File: src/rtl/clmul_seq_if.sv
// clmul_seq_if: op_enable/op_finish operand and product handshake for clmul_seq
interface clmul_seq_if #(parameter int DATA_WIDTH = 10);
  logic op_enable;
  logic [$clog2(DATA_WIDTH):0] polyn_grade;
  logic [DATA_WIDTH-1:0] a_in;
  logic [DATA_WIDTH-1:0] b_in;
  logic [2*DATA_WIDTH-1:0] out;
  logic op_finish;
  modport master(output op_enable, polyn_grade, a_in, b_in, input out, op_finish);
  modport slave(input op_enable, polyn_grade, a_in, b_in, output out, op_finish);
endinterface

File: src/rtl/clmul_seq.sv
// clmul_seq: shift-and-xor GF(2) multiplier, one b bit per cycle; CLMUL_EARLY_EXIT_EN stops once remaining b is zero
module clmul_seq #(parameter int DATA_WIDTH = 10) (
  input logic clk,
  input logic rst,
  clmul_seq_if.slave bus
);
  localparam int DW = DATA_WIDTH;
  localparam int GW = $clog2(DW) + 1;
  typedef enum logic [1:0] {IDLE, BUSY, DONE} state_t;
  state_t state, state_n;
  logic [GW-1:0] m, cnt;
  logic [DW-1:0] msk, b_m, b_r;
  logic [2*DW-1:0] a_r, acc, acc_n, res;
  logic zero_load, last;
  always_comb begin
    m = bus.polyn_grade > GW'(DW) ? GW'(DW) : bus.polyn_grade;
    msk = ~({DW{1'b1}} << m);
    b_m = bus.b_in & msk;
`ifdef CLMUL_EARLY_EXIT_EN
    zero_load = b_m == '0;
    last = cnt == GW'(1) || b_r[DW-1:1] == '0;
`else
    zero_load = m == '0;
    last = cnt == GW'(1);
`endif
    acc_n = acc ^ (b_r[0] ? a_r : '0);
    state_n = state == IDLE ? (bus.op_enable ? (zero_load ? DONE : BUSY) : IDLE)
            : state == BUSY ? (!bus.op_enable ? IDLE : (last ? DONE : BUSY))
            : state == DONE ? (bus.op_enable ? DONE : IDLE) : IDLE;
  end
  always_ff @(posedge clk or posedge rst)
    if (rst) state <= IDLE;
    else state <= state_n;
  always_ff @(posedge clk or posedge rst)
    if (rst) begin
      a_r <= '0;
      b_r <= '0;
      acc <= '0;
      cnt <= '0;
      res <= '0;
    end else if (state == IDLE && bus.op_enable) begin
      a_r <= {{DW{1'b0}}, bus.a_in & msk};
      b_r <= b_m;
      acc <= '0;
      cnt <= m;
      if (zero_load) res <= '0;
    end else if (state == BUSY && bus.op_enable) begin
      acc <= acc_n;
      a_r <= a_r << 1;
      b_r <= b_r >> 1;
      cnt <= cnt - GW'(1);
      if (last) res <= acc_n;
    end
  assign bus.out = res;
  assign bus.op_finish = state == DONE;
endmodule

File: src/flat_wrapper.sv
// flat-port wrapper written by rule: the top's interface ports become plain ports
module clmul_seq_flat 
#(parameter int DATA_WIDTH = 10)
  (clk, rst, bus_op_enable, bus_polyn_grade, bus_a_in, bus_b_in, bus_out, bus_op_finish);
  clmul_seq_if #(.DATA_WIDTH(DATA_WIDTH)) bus_i ();
  input logic clk;
  input logic rst;
  input wire logic [$bits(bus_i.op_enable)-1:0] bus_op_enable;
  input wire logic [$bits(bus_i.polyn_grade)-1:0] bus_polyn_grade;
  input wire logic [$bits(bus_i.a_in)-1:0] bus_a_in;
  input wire logic [$bits(bus_i.b_in)-1:0] bus_b_in;
  output wire logic [$bits(bus_i.out)-1:0] bus_out;
  output wire logic [$bits(bus_i.op_finish)-1:0] bus_op_finish;
  assign bus_i.op_enable = bus_op_enable;
  assign bus_i.polyn_grade = bus_polyn_grade;
  assign bus_i.a_in = bus_a_in;
  assign bus_i.b_in = bus_b_in;
  assign bus_out = bus_i.out;
  assign bus_op_finish = bus_i.op_finish;
  clmul_seq #(.DATA_WIDTH(DATA_WIDTH)) u_core (.clk(clk), .rst(rst), .bus(bus_i));
endmodule
File: config.mk
export PLATFORM = ihp-sg13g2
export DESIGN_NAME = clmul_seq_flat
export DESIGN_NICKNAME = d
export VERILOG_FILES = /design/src/rtl/clmul_seq_if.sv /design/src/rtl/clmul_seq.sv /design/src/flat_wrapper.sv
export SDC_FILE = /design/constraint.sdc
export NUM_CORES = 1
export LEC_CHECK = 0
export BUFFER_PORTS_ARGS = -buffer_cell sg13g2_buf_1
export CAP_MARGIN = 10
export CORE_ASPECT_RATIO = 0.7
export CORE_MARGIN = 35
export CORE_UTILIZATION = 44
export CTS_CLUSTER_DIAMETER = 50
export DETAILED_ROUTE_END_ITERATION = 6
export GPL_TIMING_DRIVEN = 0
export PLACE_DENSITY = 0.78
export SLEW_MARGIN = 0
export SYNTH_ARGS = -nofsm -noshare
export SYNTH_HDL_FRONTEND = slang
export SYNTH_SLANG_ARGS = --single-unit
File: constraint.sdc
create_clock -name clk -period 2.2 [get_ports clk]
set_clock_uncertainty 0.15 [all_clocks]
set_input_delay 0.44 -clock clk [delete_from_list [all_inputs] [get_ports clk]]
set_output_delay 0.44 -clock clk [all_outputs]
set_load 0.02 [all_outputs]
File: ihp-sg13g2_excerpts/config.mk
# Some lines of ihp-sg13g2/config.mk
# The design's config.mk overrides what is set with ?=.
export DONT_USE_CELLS += \
sg13g2_lgcp_1 \
sg13g2_sighold \
sg13g2_slgcp_1 \
sg13g2_dfrbp_2
export IO_PLACER_V ?= Metal2
export IO_PLACER_H ?= Metal3
export MIN_ROUTING_LAYER    ?= Metal2
export MAX_ROUTING_LAYER    ?= Metal5
File: ihp-sg13g2_excerpts/tech.lef
# Some lines of ihp-sg13g2/lef/sg13g2_tech.lef
LAYER Metal1
  TYPE ROUTING ;
  DIRECTION HORIZONTAL ;
  PITCH 0.42 ;
  WIDTH 0.16 ;
END Metal1
LAYER Metal2
  TYPE ROUTING ;
  DIRECTION VERTICAL ;
  PITCH 0.48 ;
  WIDTH 0.20 ;
END Metal2
LAYER Metal3
  TYPE ROUTING ;
  DIRECTION HORIZONTAL ;
  PITCH 0.42 ;
  WIDTH 0.20 ;
END Metal3
LAYER Metal4
  TYPE ROUTING ;
  DIRECTION VERTICAL ;
  PITCH 0.48 ;
  WIDTH 0.20 ;
END Metal4
LAYER Metal5
  TYPE ROUTING ;
  DIRECTION HORIZONTAL ;
  PITCH 0.42 ;
  WIDTH 0.20 ;
END Metal5
# Some lines of ihp-sg13g2/lef/sg13g2_stdcell.lef
SITE CoreSite
  CLASS CORE ;
  SIZE 0.48 BY 3.78 ;
END CoreSite
File: ihp-sg13g2_excerpts/setRC.tcl
# Some lines of ihp-sg13g2/setRC.tcl
# Resistance in kohm and capacitance in pF, per um of wire. Final timing uses extracted values instead.
set_layer_rc -layer Metal2 -resistance 2.53519E-03 -capacitance 1.69121E-04
set_layer_rc -layer Metal3 -resistance 1.54329E-03 -capacitance 1.82832E-04
set_layer_rc -layer Metal4 -resistance 6.31424E-04 -capacitance 1.66454E-04
set_layer_rc -layer Metal5 -resistance 6.84051E-04 -capacitance 8.57431E-05
set_wire_rc -signal -resistance 2.07259E-03 -capacitance 1.73072E-04
set_wire_rc -clock -resistance 2.48603E-03 -capacitance 1.44812E-04
File: ihp-sg13g2_excerpts/cells.lib
/* Excerpt of the cell library that the flow read, with its values unchanged. Cells: for some kinds
   of gate, the type with the most total area after synthesis of the first run. Some cells of the
   worst setup path after layout of the first run are included. Some of that path's arcs have their
   delay table, in full. The other tables are samples, cut to their first index points. Other cells,
   attributes and tables are omitted. */
/* ihp-sg13g2/lib/sg13g2_stdcell_typ_1p20V_25C.lib */
library (sg13g2_stdcell_typ_1p20V_25C) {
  delay_model : table_lookup;
  capacitive_load_unit (1,pf);
  leakage_power_unit : "1pW";
  time_unit : "1ns";
  voltage_unit : "1V";
  nom_temperature : 25;
  nom_voltage : 1.2;
  operating_conditions (sg13g2_stdcell_typ_1p20V_25C) {
    process : 1;
    temperature : 25;
    voltage : 1.2;
  }
  power_lut_template (POWER_7x7ds1) {
    variable_1 : input_transition_time;
    variable_2 : total_output_net_capacitance;
  }
  lu_table_template (TIMING_DELAY_7x7ds1) {
    variable_1 : input_net_transition;
    variable_2 : total_output_net_capacitance;
  }
  power_lut_template (passive_POWER_7x1ds1) {
    variable_1 : input_transition_time;
  }
  cell (sg13g2_a22oi_1) {
    area : 10.8486;
    cell_leakage_power : 138.865;
    pin (Y) {
      direction : "output";
      function : "!((A1*A2)+(B1*B2))";
      max_capacitance : 0.3;
    }
    pin (A1) {
      direction : "input";
      capacitance : 0.00310361;
      rise_capacitance : 0.00308057;
      fall_capacitance : 0.00312665;
    }
    pin (A2) {
      direction : "input";
      capacitance : 0.00309569;
      rise_capacitance : 0.00314706;
      fall_capacitance : 0.00304433;
    }
    pin (B1) {
      direction : "input";
      capacitance : 0.00303787;
      rise_capacitance : 0.00317505;
      fall_capacitance : 0.0029007;
    }
    pin (B2) {
      direction : "input";
      capacitance : 0.00301539;
      rise_capacitance : 0.00307879;
      fall_capacitance : 0.002952;
    }
  }
  cell (sg13g2_buf_1) {
    area : 7.2576;
    pin (X) {
      direction : "output";
      function : "A";
      max_capacitance : 0.3;
      timing () {
        related_pin : "A";
        timing_sense : positive_unate;
        timing_type : combinational;
        cell_rise (TIMING_DELAY_7x7ds1) {
          index_1 ("0.0186, 0.0966, 0.174, 0.3294, 0.6408, 1.263, 2.5074");
          index_2 ("0.001, 0.0234, 0.039, 0.0648, 0.108, 0.18, 0.3");
          values ( \
            "0.0497009, 0.115315, 0.158891, 0.230819, 0.350969, 0.551218, 0.884669", \
            "0.0829743, 0.149228, 0.192875, 0.26469, 0.385024, 0.585176, 0.91895", \
            "0.103788, 0.170779, 0.214343, 0.286279, 0.406452, 0.606907, 0.940268", \
            "0.132908, 0.202704, 0.246186, 0.317797, 0.437829, 0.63809, 0.971759", \
            "0.172056, 0.249008, 0.292117, 0.363637, 0.483223, 0.683356, 1.01661", \
            "0.224761, 0.315172, 0.358203, 0.429152, 0.5489, 0.747993, 1.08054", \
            "0.295565, 0.406667, 0.45348, 0.525325, 0.64542, 0.845755, 1.1786" \
          );
        }
      }
    }
    pin (A) {
      direction : "input";
      capacitance : 0.00226339;
      rise_capacitance : 0.00229273;
      fall_capacitance : 0.00223405;
    }
  }
  cell (sg13g2_dfrbpq_1) {
    area : 48.9888;
    cell_leakage_power : 510.516;
    pin (Q) {
      direction : "output";
      function : "IQ";
      max_capacitance : 0.3;
    }
    pin (CLK) {
      direction : "input";
      capacitance : 0.00276968;
      rise_capacitance : 0.00296935;
      fall_capacitance : 0.00253673;
      internal_power () {
        rise_power (passive_POWER_7x1ds1) {
          index_1 ("0.0186, 0.0966, 0.174");
          values ( \
            "0.0110468, 0.0106605, 0.0106869" \
          );
        }
      }
    }
    pin (D) {
      direction : "input";
      capacitance : 0.00141962;
      rise_capacitance : 0.00140953;
      fall_capacitance : 0.00142972;
    }
    pin (RESET_B) {
      direction : "input";
      capacitance : 0.00508666;
      rise_capacitance : 0.00509659;
      fall_capacitance : 0.00507838;
    }
    ff (IQ,IQN) {
      clear : "RESET_B'";
      clocked_on : "CLK";
      next_state : "D";
    }
  }
  cell (sg13g2_nand2_1) {
    area : 7.2576;
    cell_leakage_power : 81.2456;
    pin (Y) {
      direction : "output";
      function : "!(A*B)";
      max_capacitance : 0.3;
    }
    pin (A) {
      direction : "input";
      capacitance : 0.00288593;
      rise_capacitance : 0.00292764;
      fall_capacitance : 0.00284422;
    }
    pin (B) {
      direction : "input";
      capacitance : 0.00297812;
      rise_capacitance : 0.00309603;
      fall_capacitance : 0.0028602;
    }
  }
  cell (sg13g2_nor2b_1) {
    area : 9.072;
    pin (Y) {
      direction : "output";
      function : "!(A+!B_N)";
      max_capacitance : 0.3;
      timing () {
        related_pin : "A";
        timing_sense : negative_unate;
        timing_type : combinational;
        cell_fall (TIMING_DELAY_7x7ds1) {
          index_1 ("0.0186, 0.0966, 0.174, 0.3294, 0.6408, 1.263, 2.5074");
          index_2 ("0.001, 0.0234, 0.039, 0.0648, 0.108, 0.18, 0.3");
          values ( \
            "0.0218649, 0.0737125, 0.108211, 0.165156, 0.260477, 0.419347, 0.684112", \
            "0.0430792, 0.119788, 0.157283, 0.215415, 0.310776, 0.469645, 0.734273", \
            "0.0544813, 0.15415, 0.198173, 0.261727, 0.359744, 0.518857, 0.783385", \
            "0.0687593, 0.205549, 0.262289, 0.339516, 0.449647, 0.615229, 0.880707", \
            "0.0872191, 0.280762, 0.358065, 0.460062, 0.597672, 0.79008, 1.07372", \
            "0.108967, 0.384378, 0.495463, 0.635317, 0.822715, 1.06855, 1.40809", \
            "0.130693, 0.515384, 0.677396, 0.882971, 1.1426, 1.48354, 1.92662" \
          );
        }
      }
    }
    pin (A) {
      direction : "input";
      capacitance : 0.00292348;
      rise_capacitance : 0.00299738;
      fall_capacitance : 0.00284958;
    }
    pin (B_N) {
      direction : "input";
      capacitance : 0.00226593;
      rise_capacitance : 0.00229613;
      fall_capacitance : 0.00223574;
    }
  }
  cell (sg13g2_o21ai_1) {
    area : 9.072;
    cell_leakage_power : 126.64;
    pin (Y) {
      direction : "output";
      function : "!((A1+A2)*B1)";
      max_capacitance : 0.3;
      internal_power () {
        related_pin : "B1";
        rise_power (POWER_7x7ds1) {
          index_1 ("0.0186, 0.0966");
          index_2 ("0.001, 0.0234, 0.039");
          values ( \
            "0.00172614, 0.00224959, 0.00224182", \
            "0.00156982, 0.00200902, 0.00204874" \
          );
        }
      }
    }
    pin (A1) {
      direction : "input";
      capacitance : 0.00337155;
      rise_capacitance : 0.00346418;
      fall_capacitance : 0.00327892;
    }
    pin (A2) {
      direction : "input";
      capacitance : 0.0033406;
      rise_capacitance : 0.00352754;
      fall_capacitance : 0.00315366;
    }
    pin (B1) {
      direction : "input";
      capacitance : 0.00320963;
      rise_capacitance : 0.00329962;
      fall_capacitance : 0.00311964;
    }
  }
  cell (sg13g2_or2_1) {
    area : 9.072;
    cell_leakage_power : 114.895;
    pin (X) {
      direction : "output";
      function : "(A+B)";
      max_capacitance : 0.3;
    }
    pin (A) {
      direction : "input";
      capacitance : 0.00246875;
      rise_capacitance : 0.0024593;
      fall_capacitance : 0.00247819;
    }
    pin (B) {
      direction : "input";
      capacitance : 0.00229712;
      rise_capacitance : 0.00234896;
      fall_capacitance : 0.00224527;
    }
  }
}
# [Use of the excerpt's cells after synthesis of the first run]
[synth_cell_usage] lib_cell="dfrbpq_1" n=77 area_um2=3772.1
[synth_cell_usage] lib_cell="o21ai_1" n=57 area_um2=517.1
[synth_cell_usage] lib_cell="nand2_1" n=64 area_um2=464.5
[synth_cell_usage] lib_cell="a22oi_1" n=35 area_um2=379.7
[synth_cell_usage] lib_cell="or2_1" n=20 area_um2=181.4
[synth_cell_usage] lib_cell="buf_1" n=22 area_um2=159.7
[synth_cell_usage] lib_cell="nor2b_1" n=11 area_um2=99.8
[synth_cell_usage] lib_cell="types not in the excerpt (19)" n=144 area_um2=1281.0
[synth_cell_usage] lib_cell="total" n=430 area_um2=6855.3

# [Cell delays on the worst setup path of the routed design of the first run]
# With extracted wires. A load is pins plus wire; the timer also models wire resistance, so a delay can differ from the table's value at that load.
[layout_launch] path_kind="register to output" launch_clk_at_ns=0.2902
[layout_arcs] lib_cell="dfrbpq_1" pins="CLK -> Q" edges="rise -> rise" input_wire_delay_ns=0.0000 input_transition_ns=0.0278 fanout=1 load_cap_pF=0.0038 arc_delay_ns=0.1689 out_arrival_ns=0.4591
[layout_arcs] lib_cell="buf_2" pins="A -> X" edges="rise -> rise" input_wire_delay_ns=0.0000 input_transition_ns=0.0272 fanout=6 load_cap_pF=0.0259 arc_delay_ns=0.0981 out_arrival_ns=0.5573
[layout_arcs] lib_cell="buf_1" pins="A -> X" edges="rise -> rise" input_wire_delay_ns=0.0001 input_transition_ns=0.0622 fanout=3 load_cap_pF=0.0179 arc_delay_ns=0.1180 out_arrival_ns=0.6754
[layout_arcs] lib_cell="buf_1" pins="A -> X" edges="rise -> rise" input_wire_delay_ns=0.0001 input_transition_ns=0.0810 fanout=8 load_cap_pF=0.0465 arc_delay_ns=0.2064 out_arrival_ns=0.8818
[layout_arcs] lib_cell="buf_1" pins="A -> X" edges="rise -> rise" input_wire_delay_ns=0.0003 input_transition_ns=0.1941 fanout=3 load_cap_pF=0.0174 arc_delay_ns=0.1567 out_arrival_ns=1.0389
[layout_arcs] lib_cell="buf_1" pins="A -> X" edges="rise -> rise" input_wire_delay_ns=0.0001 input_transition_ns=0.0811 fanout=8 load_cap_pF=0.0464 arc_delay_ns=0.2063 out_arrival_ns=1.2453
[layout_arcs] lib_cell="nor2b_1" pins="A -> Y" edges="rise -> fall" input_wire_delay_ns=0.0003 input_transition_ns=0.1940 fanout=1 load_cap_pF=0.0035 arc_delay_ns=0.0679 out_arrival_ns=1.3135
[layout_arcs] lib_cell="buf_1" pins="A -> X" edges="fall -> fall" input_wire_delay_ns=0.0000 input_transition_ns=0.0478 fanout=1 load_cap_pF=0.0336 arc_delay_ns=0.1429 out_arrival_ns=1.4564
[layout_path_end] t_arrival_ns=1.4575 required_ns=1.6100 slack_ns=0.1525

==> results.cfg, run 1 <==
[route]
drtIter0Drc = 227
drtPass1Iterations = 4
routed_wl_um = 15500
ant_nets = 0
vias_per_cell = 6.39
drc_errors = 0
wl_per_cell_um = 29.1
vias = 3412

[floorplan]
rows = 26
die-area_mm2 = 0.0382
chipWidth_um = 219
io_pins = 49
die_h_um = 174
taps = 0
initial_core_util_pct = 46.9
coreArea_mm2 = 0.0146

[critical_path]
crit_type = flop to output pin
end_kind = output pin
worstPathArrival_ns = 1.46
r2r_slack_ns = 0.50
critPathLaunchType = flop
critPathMaxFanout = 8
crit_required_ns = 1.61

[global_route]
grt_usage_pct = 5.45
grt_pass1_wl_um = 23900
gr-total-overflow = 0
grt_pass1_vias = 3602
grt_max_degree = 17
antenna_found_initial = 0

[clock_network]
cts_buffer_depth = 2
hold_buffers = 0
path_clk_slew_ns = 0.03
cts_resized = 0
cts_buffers = 17
cts_max_level = 4
postCtsSetupBuffers = 0
clockRootBuffer = buf_8
clkLatencyLatePin_ns = 0.30
cts_tree = done
cts_sinks = 77

[sta]
slew_headroom_pct = 88.4
tightestPinTransition_ns = 0.290
fin_crit_ns = 2.05
period_share_pct = 93.1
rsz0062_at_grt = no
setup-tns-final_ns = 0
drv_fanout = 1
finalHoldViolations = 0
setup_violations = 0
clock.fmax_mhz = 488
hold_slack_ns = 0.145
drv_slew = 0
layout_setup_ws_ns = 0.152

[placed_design]
post-dp-hpwl_um = 12200
pre_cts_ws_ns = 0.0745
dp_cells = 514
gp_congestion = 0.496
port_buffers = 47

[pwr]
power_w = 0.00453
peakVddDrop_uv = 8480
swShare_pct = 20.5
p_int_w = 0.00360
seq_power_share_pct = 53.0
p_switching_w = 0.000927
p_clk_share_pct = 34.0
p_comb_share_pct = 13.0
leakage_nw = 450
cellPowerDensity_mw_per_mm2 = 550

[logic_synthesis]
synth_nets = 458
ys_ff_latch = 77
synthCells = 430
yosysUniqueCellTypes = 26
synthesis.area_mm2 = 0.00686
synth.avg_cell_area_um2 = 15.9
yosysWarnings = 1
ys_seq_area_share_pct = 55.0

[finish]
regArea_mm2 = 0.00377
nFillCells = 791
diodes = 0
area_growth_pct = 20.1
finalNonFillerCells = 534
final_cell_mix = buf_1 (106), dfrbpq_1 (77), nand2_1 (64)
multiInputGateArea_mm2 = 0.00267
drive_gt1_share_pct = 4.68
layout.nets = 561
final_common_cell = buf_1

[flow_run]
cap_viol_max_count = 0

[min_path]
hp-class = flop to flop

[outcome]
failed_checks = fanout limit
status = finished, violations left
[layer usage]
metal | wire [um] | track usage [%] | share of wire, % | vias to the layer above
Metal5 | 0 | 0 | 0 | -
Metal3 | 7590 | 9.70 | 49 | 103
Metal2 | 7520 | 12.3 | 48 | 1569
Metal4 | 444 | 0.0222 | 2.9 | 0
Metal1 | - | - | - | 1740
[cell usage after synthesis (all sizes together)]
cell type	number	area, um2
o21ai	57	517
or3	2	27.2
nand2	65	475
nor2b	11	99.8
a22oi	35	380
dfrbpq	77	3770
or4	1	14.5
nor2	15	109
or2	20	181
nor3	5	45.4
inv	33	180
xnor2	1	14.5
nand2b	3	27.2
nand3	19	172
nand4	1	10.9
nor4	1	10.9
a21oi	33	299
xor2	2	29.0
buf	28	234
a21o	18	229
and2	3	27.2
[cell families (layout without fill, tap and decap cells)]
family	Yosys count	after routing	synth area share (%)
AND/OR/NAND/NOR	146	146	17.5
AO/OA/AOI/OAI	143	143	20.8
flip-flops	77	77	55.0
buffers and inverters	61	165	6.03
XOR/XNOR	3	3	0.635
[power groups by stage]
stage	clock network (W)	logic, W	registers, W
finish	0.00154	0.000587	0.00240
global route	0.00161	0.000653	0.00242
CTS	0.00156	0.000597	0.00240
detailed placement	0	0.000591	0.00242
global placement	0	0.000546	0.00241
floorplan	0	0.000304	0.00247
[sequential cells by signal (all words and copies together) (netlist names)]
| signal | cells |
|---|---|
| u_core.a_r | 20 |
| u_core.bus.out | 20 |
| u_core.b_r | 10 |
| u_core.state | 2 |
| u_core.acc | 20 |
| u_core.cnt | 5 |
[area by class of cell]
cell class | count | share of cell area (%)
flip-flops and latches | 77 | 45.8
inverters | 33 | 2.18
multi-input cells | 292 | 32.4
clock inverters | 3 | 0.198
plain buffers | 28 | 2.84
clock buffers | 17 | 9.10
repair buffers | 84 | 7.41
[worst max-delay path, stage by stage (launching register included)]
cell and delay (ns):
dfrbpq_1 0.17, buf_2 0.10, buf_1 0.12, buf_1 0.21, buf_1 0.16, buf_1 0.21
nor2b_1 0.07, buf_1 0.14
[path summary, 6_finish.rpt]
check                                start       endpoint  cells after the start
max                        u_core.state[0]  bus_op_finish                      7
min                          u_core.b_r[5]  u_core.b_r[5]                      2
max reg2reg                u_core.state[1]  u_core.b_r[7]                      8
min reg2reg                  u_core.b_r[5]  u_core.b_r[5]                      2
max in group asynchronous              rst  u_core.b_r[0]                      5
min in group asynchronous              rst  u_core.cnt[3]                      3
[through the flow]
step | util [%] | instance area (um2)
floorplan | - | 6860
global placement | 49.2 | 7200
detailed placement | 51.1 | 7470
CTS | 56.3 | 8230
global route | 56.3 | 8230
finish | 56.3 | 8230
Power figures use the tool's default switching activity.
==> inputs of run 2 (changes only) <==
--- a/config.mk
+++ b/config.mk
@@ -8,7 +8,7 @@
 export BUFFER_PORTS_ARGS = -buffer_cell sg13g2_buf_1
 export CAP_MARGIN = 10
 export CORE_ASPECT_RATIO = 0.7
-export CORE_MARGIN = 35
+export CORE_MARGIN = 25
 export CORE_UTILIZATION = 44
 export CTS_CLUSTER_DIAMETER = 50
 export DETAILED_ROUTE_END_ITERATION = 6
==> run 2 against run 1 <==
Largest cell class unchanged; largest power group unchanged; worst hold slack worse by 0.0032 ns; the run still ends with fanout limit unresolved; fmax down 0.38%; non-clock buffer count up 1; combinational power about the same; critical path depth unchanged; first-iteration DRC count up 16%; sequential cell count unchanged; register-to-register slack worse by 0.05 ns; final area about the same; die area down 20%.
==> results.cfg, run 2 (same netlist as run 1, synthesis figures left out) <==
[finish]
fin_util_pct = 54.4
fin_area_mm2 = 0.00824
drive_gt1_share_pct = 4.67
layout.nets = 562
area_growth_pct = 20.2
finalNonFillerCells = 535
final_common_cell = buf_1
final_cell_mix = buf_1 (107), dfrbpq_1 (77), nand2_1 (64)
diodes = 0
nFillCells = 851

[floorplan]
initial_core_util_pct = 45.3
die_h_um = 154
die-area_mm2 = 0.0308
io_pins = 49
coreArea_mm2 = 0.0151
rows = 27
chipWidth_um = 199
taps = 0

[sta]
clock.fmax_mhz = 487
slew_headroom_pct = 85.7
fin_crit_ns = 2.06
tightestPinTransition_ns = 0.360
setup_violations = 0
rsz0062_at_grt = no
finalHoldViolations = 0
drv_slew = 0
period_share_pct = 93.4
drv_fanout = 1

[clock_network]
cts_buffer_depth = 2
path_clk_slew_ns = 0.03
hold_buffers = 0
cts_buffers = 17
cts_sinks = 77
postCtsSetupBuffers = 0
cts_tree = done
clkLatencyLatePin_ns = 0.29
cts_max_level = 4
clockRootBuffer = buf_8
cts_resized = 0

[placed_design]
post_dp_cell_area_mm2 = 0.00747
post-dp-hpwl_um = 12100
port_buffers = 47
gp_congestion = 0.522
dp_cells = 515

[min_path]
hold_path_depth = 2
hold_start = u_core.acc[18]
hp-class = flop to flop
min_to = u_core.acc[18]

[pwr]
cellPowerDensity_mw_per_mm2 = 550
p_clk_share_pct = 34.1
peakVddDrop_uv = 5760
p_switching_w = 0.000936
p_int_w = 0.00360
seq_power_share_pct = 52.9
swShare_pct = 20.7
leakage_nw = 479
p_comb_share_pct = 13.0

[critical_path]
worstPathArrival_ns = 1.47
reg2reg_from = u_core.state[0]
crit_required_ns = 1.61
end_kind = output pin
crit_type = flop to output pin
r2r_slack_ns = 0.45
timing.rr.end = u_core.bus.out[1]
critPathLaunchType = flop
critPathMaxFanout = 8
r2r_cells = 11

[route]
drtPass1Iterations = 4
vias_per_cell = 6.43
metal4WireLength_um = 412
maxUsedRoutingLayer = Metal5
wl_metal3_um = 7550
vias = 3439
wl_per_cell_um = 28.8
ant_nets = 0
routed_wl_um = 15400
drtIter0Drc = 264
wl_metal2_um = 7430
drc_errors = 0

[flow_run]
cap_viol_max_count = 0

[outcome]
status = finished, violations left
failed_checks = fanout limit

[global_route]
grt_usage_pct = 6.96
grt_max_degree = 17
grt_pass1_wl_um = 24200
grt_pass1_vias = 3609
gr-total-overflow = 0
antenna_found_initial = 0
-- run 2: cell count changes in the layout (fill, tap and decap cells not counted) --
cell   before  now
buf_1     106  107
-- run 2: final cells by class --
class	instances	area (um2)	area share, %
inverters	33	180	2.18
flip-flops and latches	77	3770	45.8
repair buffers	85	617	7.49
clock buffers	17	749	9.09
plain buffers	28	234	2.84
clock inverters	3	16.3	0.198
multi-input cells	292	2670	32.4
-- run 2: how the worst max path moves through the flow --
stage	startpoint	to
2_1_floorplan	rst	u_core.a_r[0]
3_3_place_gp	rst	u_core.cnt[1]
3_5_place_dp	bus_polyn_grade[2]	u_core.bus.out[4]
4_1_cts	u_core.state[0]	bus_op_finish
5_1_grt	u_core.state[0]	bus_op_finish
6_report	u_core.state[0]	bus_op_finish
-- run 2: layer usage --
layer	vias to the layer above	track usage, %
Metal1	1740	-
Metal4	3	0
Metal2	1616	16.1
Metal5	-	0
Metal3	80	12.2
-- run 2: power groups by stage --
stage	Combinational, W	Clock (W)	Sequential [W]
finish	0.000588	0.00155	0.00240
global route	0.000655	0.00162	0.00243
CTS	0.000592	0.00156	0.00240
detailed placement	0.000588	0	0.00242
global placement	0.000537	0	0.00241
floorplan	0.000304	0	0.00247
-- run 2: through the flow --
| stage | TNS [ns] | total power [W] | setup slack, ns | hold slack [ns] |
|---|---|---|---|---|
| 3_3_place_gp | -35.59 | 0.00295 | -0.486 | 0.122 |
| 6_report | 0 | 0.00453 | 0.145 | 0.141 |
| 4_1_cts | 0 | 0.00456 | 0.124 | 0.146 |
| 5_1_grt | 0 | 0.00471 | 0.0448 | 0.164 |
| 2_1_floorplan | 0 | 0.00277 | 0.0643 | 0.112 |
| 3_5_place_dp | 0 | 0.00300 | 0.130 | 0.138 |
-- run 2: worst max-delay path, cell delays in order, from the launching register on --
cell and delay (ns):
dfrbpq_1 0.17, buf_2 0.10, buf_1 0.12, buf_1 0.23, buf_1 0.16, buf_1 0.20, nor2b_1 0.06, buf_1 0.13
==> inputs of run 3 (changes only) <==
--- a/config.mk
+++ b/config.mk
@@ -14,6 +14,7 @@
 export DETAILED_ROUTE_END_ITERATION = 6
 export GPL_TIMING_DRIVEN = 0
 export PLACE_DENSITY = 0.78
+export REMOVE_ABC_BUFFERS = 1
 export SLEW_MARGIN = 0
 export SYNTH_ARGS = -nofsm -noshare
 export SYNTH_HDL_FRONTEND = slang
==> run 3 against run 2 <==
The run still ends with fanout limit unresolved; register-to-register slack got worse by 0.25 ns; non-clock buffer count shrank 11; sequential share of layout area grew 0.58 points; total power decreased by 0.57%; worst setup slack better by 0.060 ns; die area did not move; final area is 1.3% lower; combinational power fell by 4.4%; critical path depth increased by 4; critical path type is now flop to flop.
==> results.cfg, run 3 (same netlist as run 1, synthesis figures left out) <==
[critical_path]
crit_path_top_delay_cell = buf_1
crit_required_ns = 2.23
crit_type = flop to flop
end_kind = flop
path_common_cell = buf_2
path_cells = buf_1, buf_1, buf_2, and2_1, nand3_1, buf_2, or2_1, buf_2, buf_2, a21oi_1, a21o_1
worstPathArrival_ns = 2.02
slowest_delay_ns = 0.18
r2r_slack_ns = 0.20
critPathLaunchType = flop
critPathMaxFanout = 8

[placed_design]
gp_congestion = 0.513
port_buffers = 48
post-dp-hpwl_um = 10900

[finish]
drive_gt1_share_pct = 4.39
nFillCells = 839
diodes = 0
layout.nets = 551
final_cell_mix = buf_1 (98), dfrbpq_1 (77), nand2_1 (64)
area_growth_pct = 18.7
final_common_cell = buf_1
fin_util_pct = 53.7

[clock_network]
clkLatencyLatePin_ns = 0.30
cts_max_level = 4
cts_buffers = 17
cts_sinks = 77
clockRootBuffer = buf_8
cts_tree = done
cts_buffer_depth = 2
path_clk_slew_ns = 0.03

[pwr]
leakage_nw = 485
seq_power_share_pct = 53.1
cellPowerDensity_mw_per_mm2 = 554
p_clk_share_pct = 34.4
peakVddDrop_uv = 14600
p_comb_share_pct = 12.5
power_w = 0.00451
swShare_pct = 20.3
p_int_w = 0.00359
p_switching_w = 0.000916

[outcome]
failed_checks = fanout limit
status = finished, violations left

[sta]
clock.fmax_mhz = 501
drv_slew = 0
fin_crit_ns = 2.00
rsz0062_at_grt = no
finalHoldViolations = 0
drv_fanout = 1
period_share_pct = 90.7
tightestPinTransition_ns = 0.317
slew_headroom_pct = 87.4
setup_violations = 0

[floorplan]
taps = 0
die-area_mm2 = 0.0308
coreArea_mm2 = 0.0151
io_pins = 49
initial_core_util_pct = 45.3
rows = 27
die_h_um = 154
chipWidth_um = 199

[route]
drtPass1Iterations = 4
ant_nets = 0
drtIter0Drc = 199
drc_errors = 0
routed_wl_um = 13900
wl_per_cell_um = 26.5
vias = 3342
vias_per_cell = 6.38

[min_path]
hp-class = flop to flop

[global_route]
grt_usage_pct = 6.26
grt_max_degree = 17
gr-total-overflow = 0
grt_pass1_wl_um = 21800
antenna_found_initial = 0
grt_pass1_vias = 3462

[flow_run]
cap_viol_max_count = 0
==> run 3: path summary, 6_finish.rpt <==
path / from / end / cells past startpoint
max: u_core.state[0] / u_core.bus.out[1] / 11
max reg2reg: u_core.state[0] / u_core.bus.out[1] / 11
max in group asynchronous: rst / u_core.acc[10] / 5
min reg2reg: u_core.b_r[5] / u_core.b_r[5] / 2
min in group asynchronous: rst / u_core.a_r[6] / 4
min: u_core.b_r[5] / u_core.b_r[5] / 2
==> run 3: routing by layer <==
metal,vias to the layer above,GRT usage [%],wire length [um]
Metal1,1719,-,-
Metal2,1545,14.6,7020
Metal3,73,10.8,6520
Metal4,5,0,307
Metal5,-,0,14
==> run 3: worst max-delay path, delay by kind of cell, from the launching register on <==
kind | cells | cell delay [ns]
buffers and inverters | 6 | 0.94
AND/OR/NAND/NOR | 3 | 0.39
AO/OA/AOI/OAI | 2 | 0.24
flip-flops | 1 | 0.17
==> run 3: through the flow <==
stage          setup slack (ns)  hold slack, ns  cell area, um2  setup TNS (ns)  cells
2_1_floorplan           -0.0334           0.112            6620          -0.568    402
3_3_place_gp             -0.799           0.123            6970          -69.32    450
3_5_place_dp            -0.0495           0.127            7350          -0.143    502
4_1_cts                  0.0346           0.135            8120               0    522
5_1_grt                  0.0817           0.151            8140               0    524
6_report                  0.205           0.132            8140               0    524
==> run 3: power groups by stage <==
stage	Sequential (W)	Clock, W	Combinational (W)
after global placement	0.00243	0	0.000493
after CTS	0.00240	0.00157	0.000572
after global routing	0.00242	0.00163	0.000632
after floorplan	0.00248	0	0.000274
final	0.00239	0.00155	0.000562
after detailed placement	0.00241	0	0.000568
==> run 3: cell type report <==
class / count / area [um2] / share of cell area, %
repair buffers: 102 / 748 / 9.19
multi-input cells: 292 / 2670 / 32.8
clock buffers: 17 / 749 / 9.21
inverters: 33 / 180 / 2.21
flip-flops and latches: 77 / 3770 / 46.4
clock inverters: 3 / 16.3 / 0.201
==> run 3: what timing repair did <==
item,CTS,global route
pin swaps,0,1
gates resized for setup,2,2
setup buffers,0,2
hold buffers,0,0
cloned,0,0
endpoints found under the setup margin,8,8
hold endpoints to repair,0,0
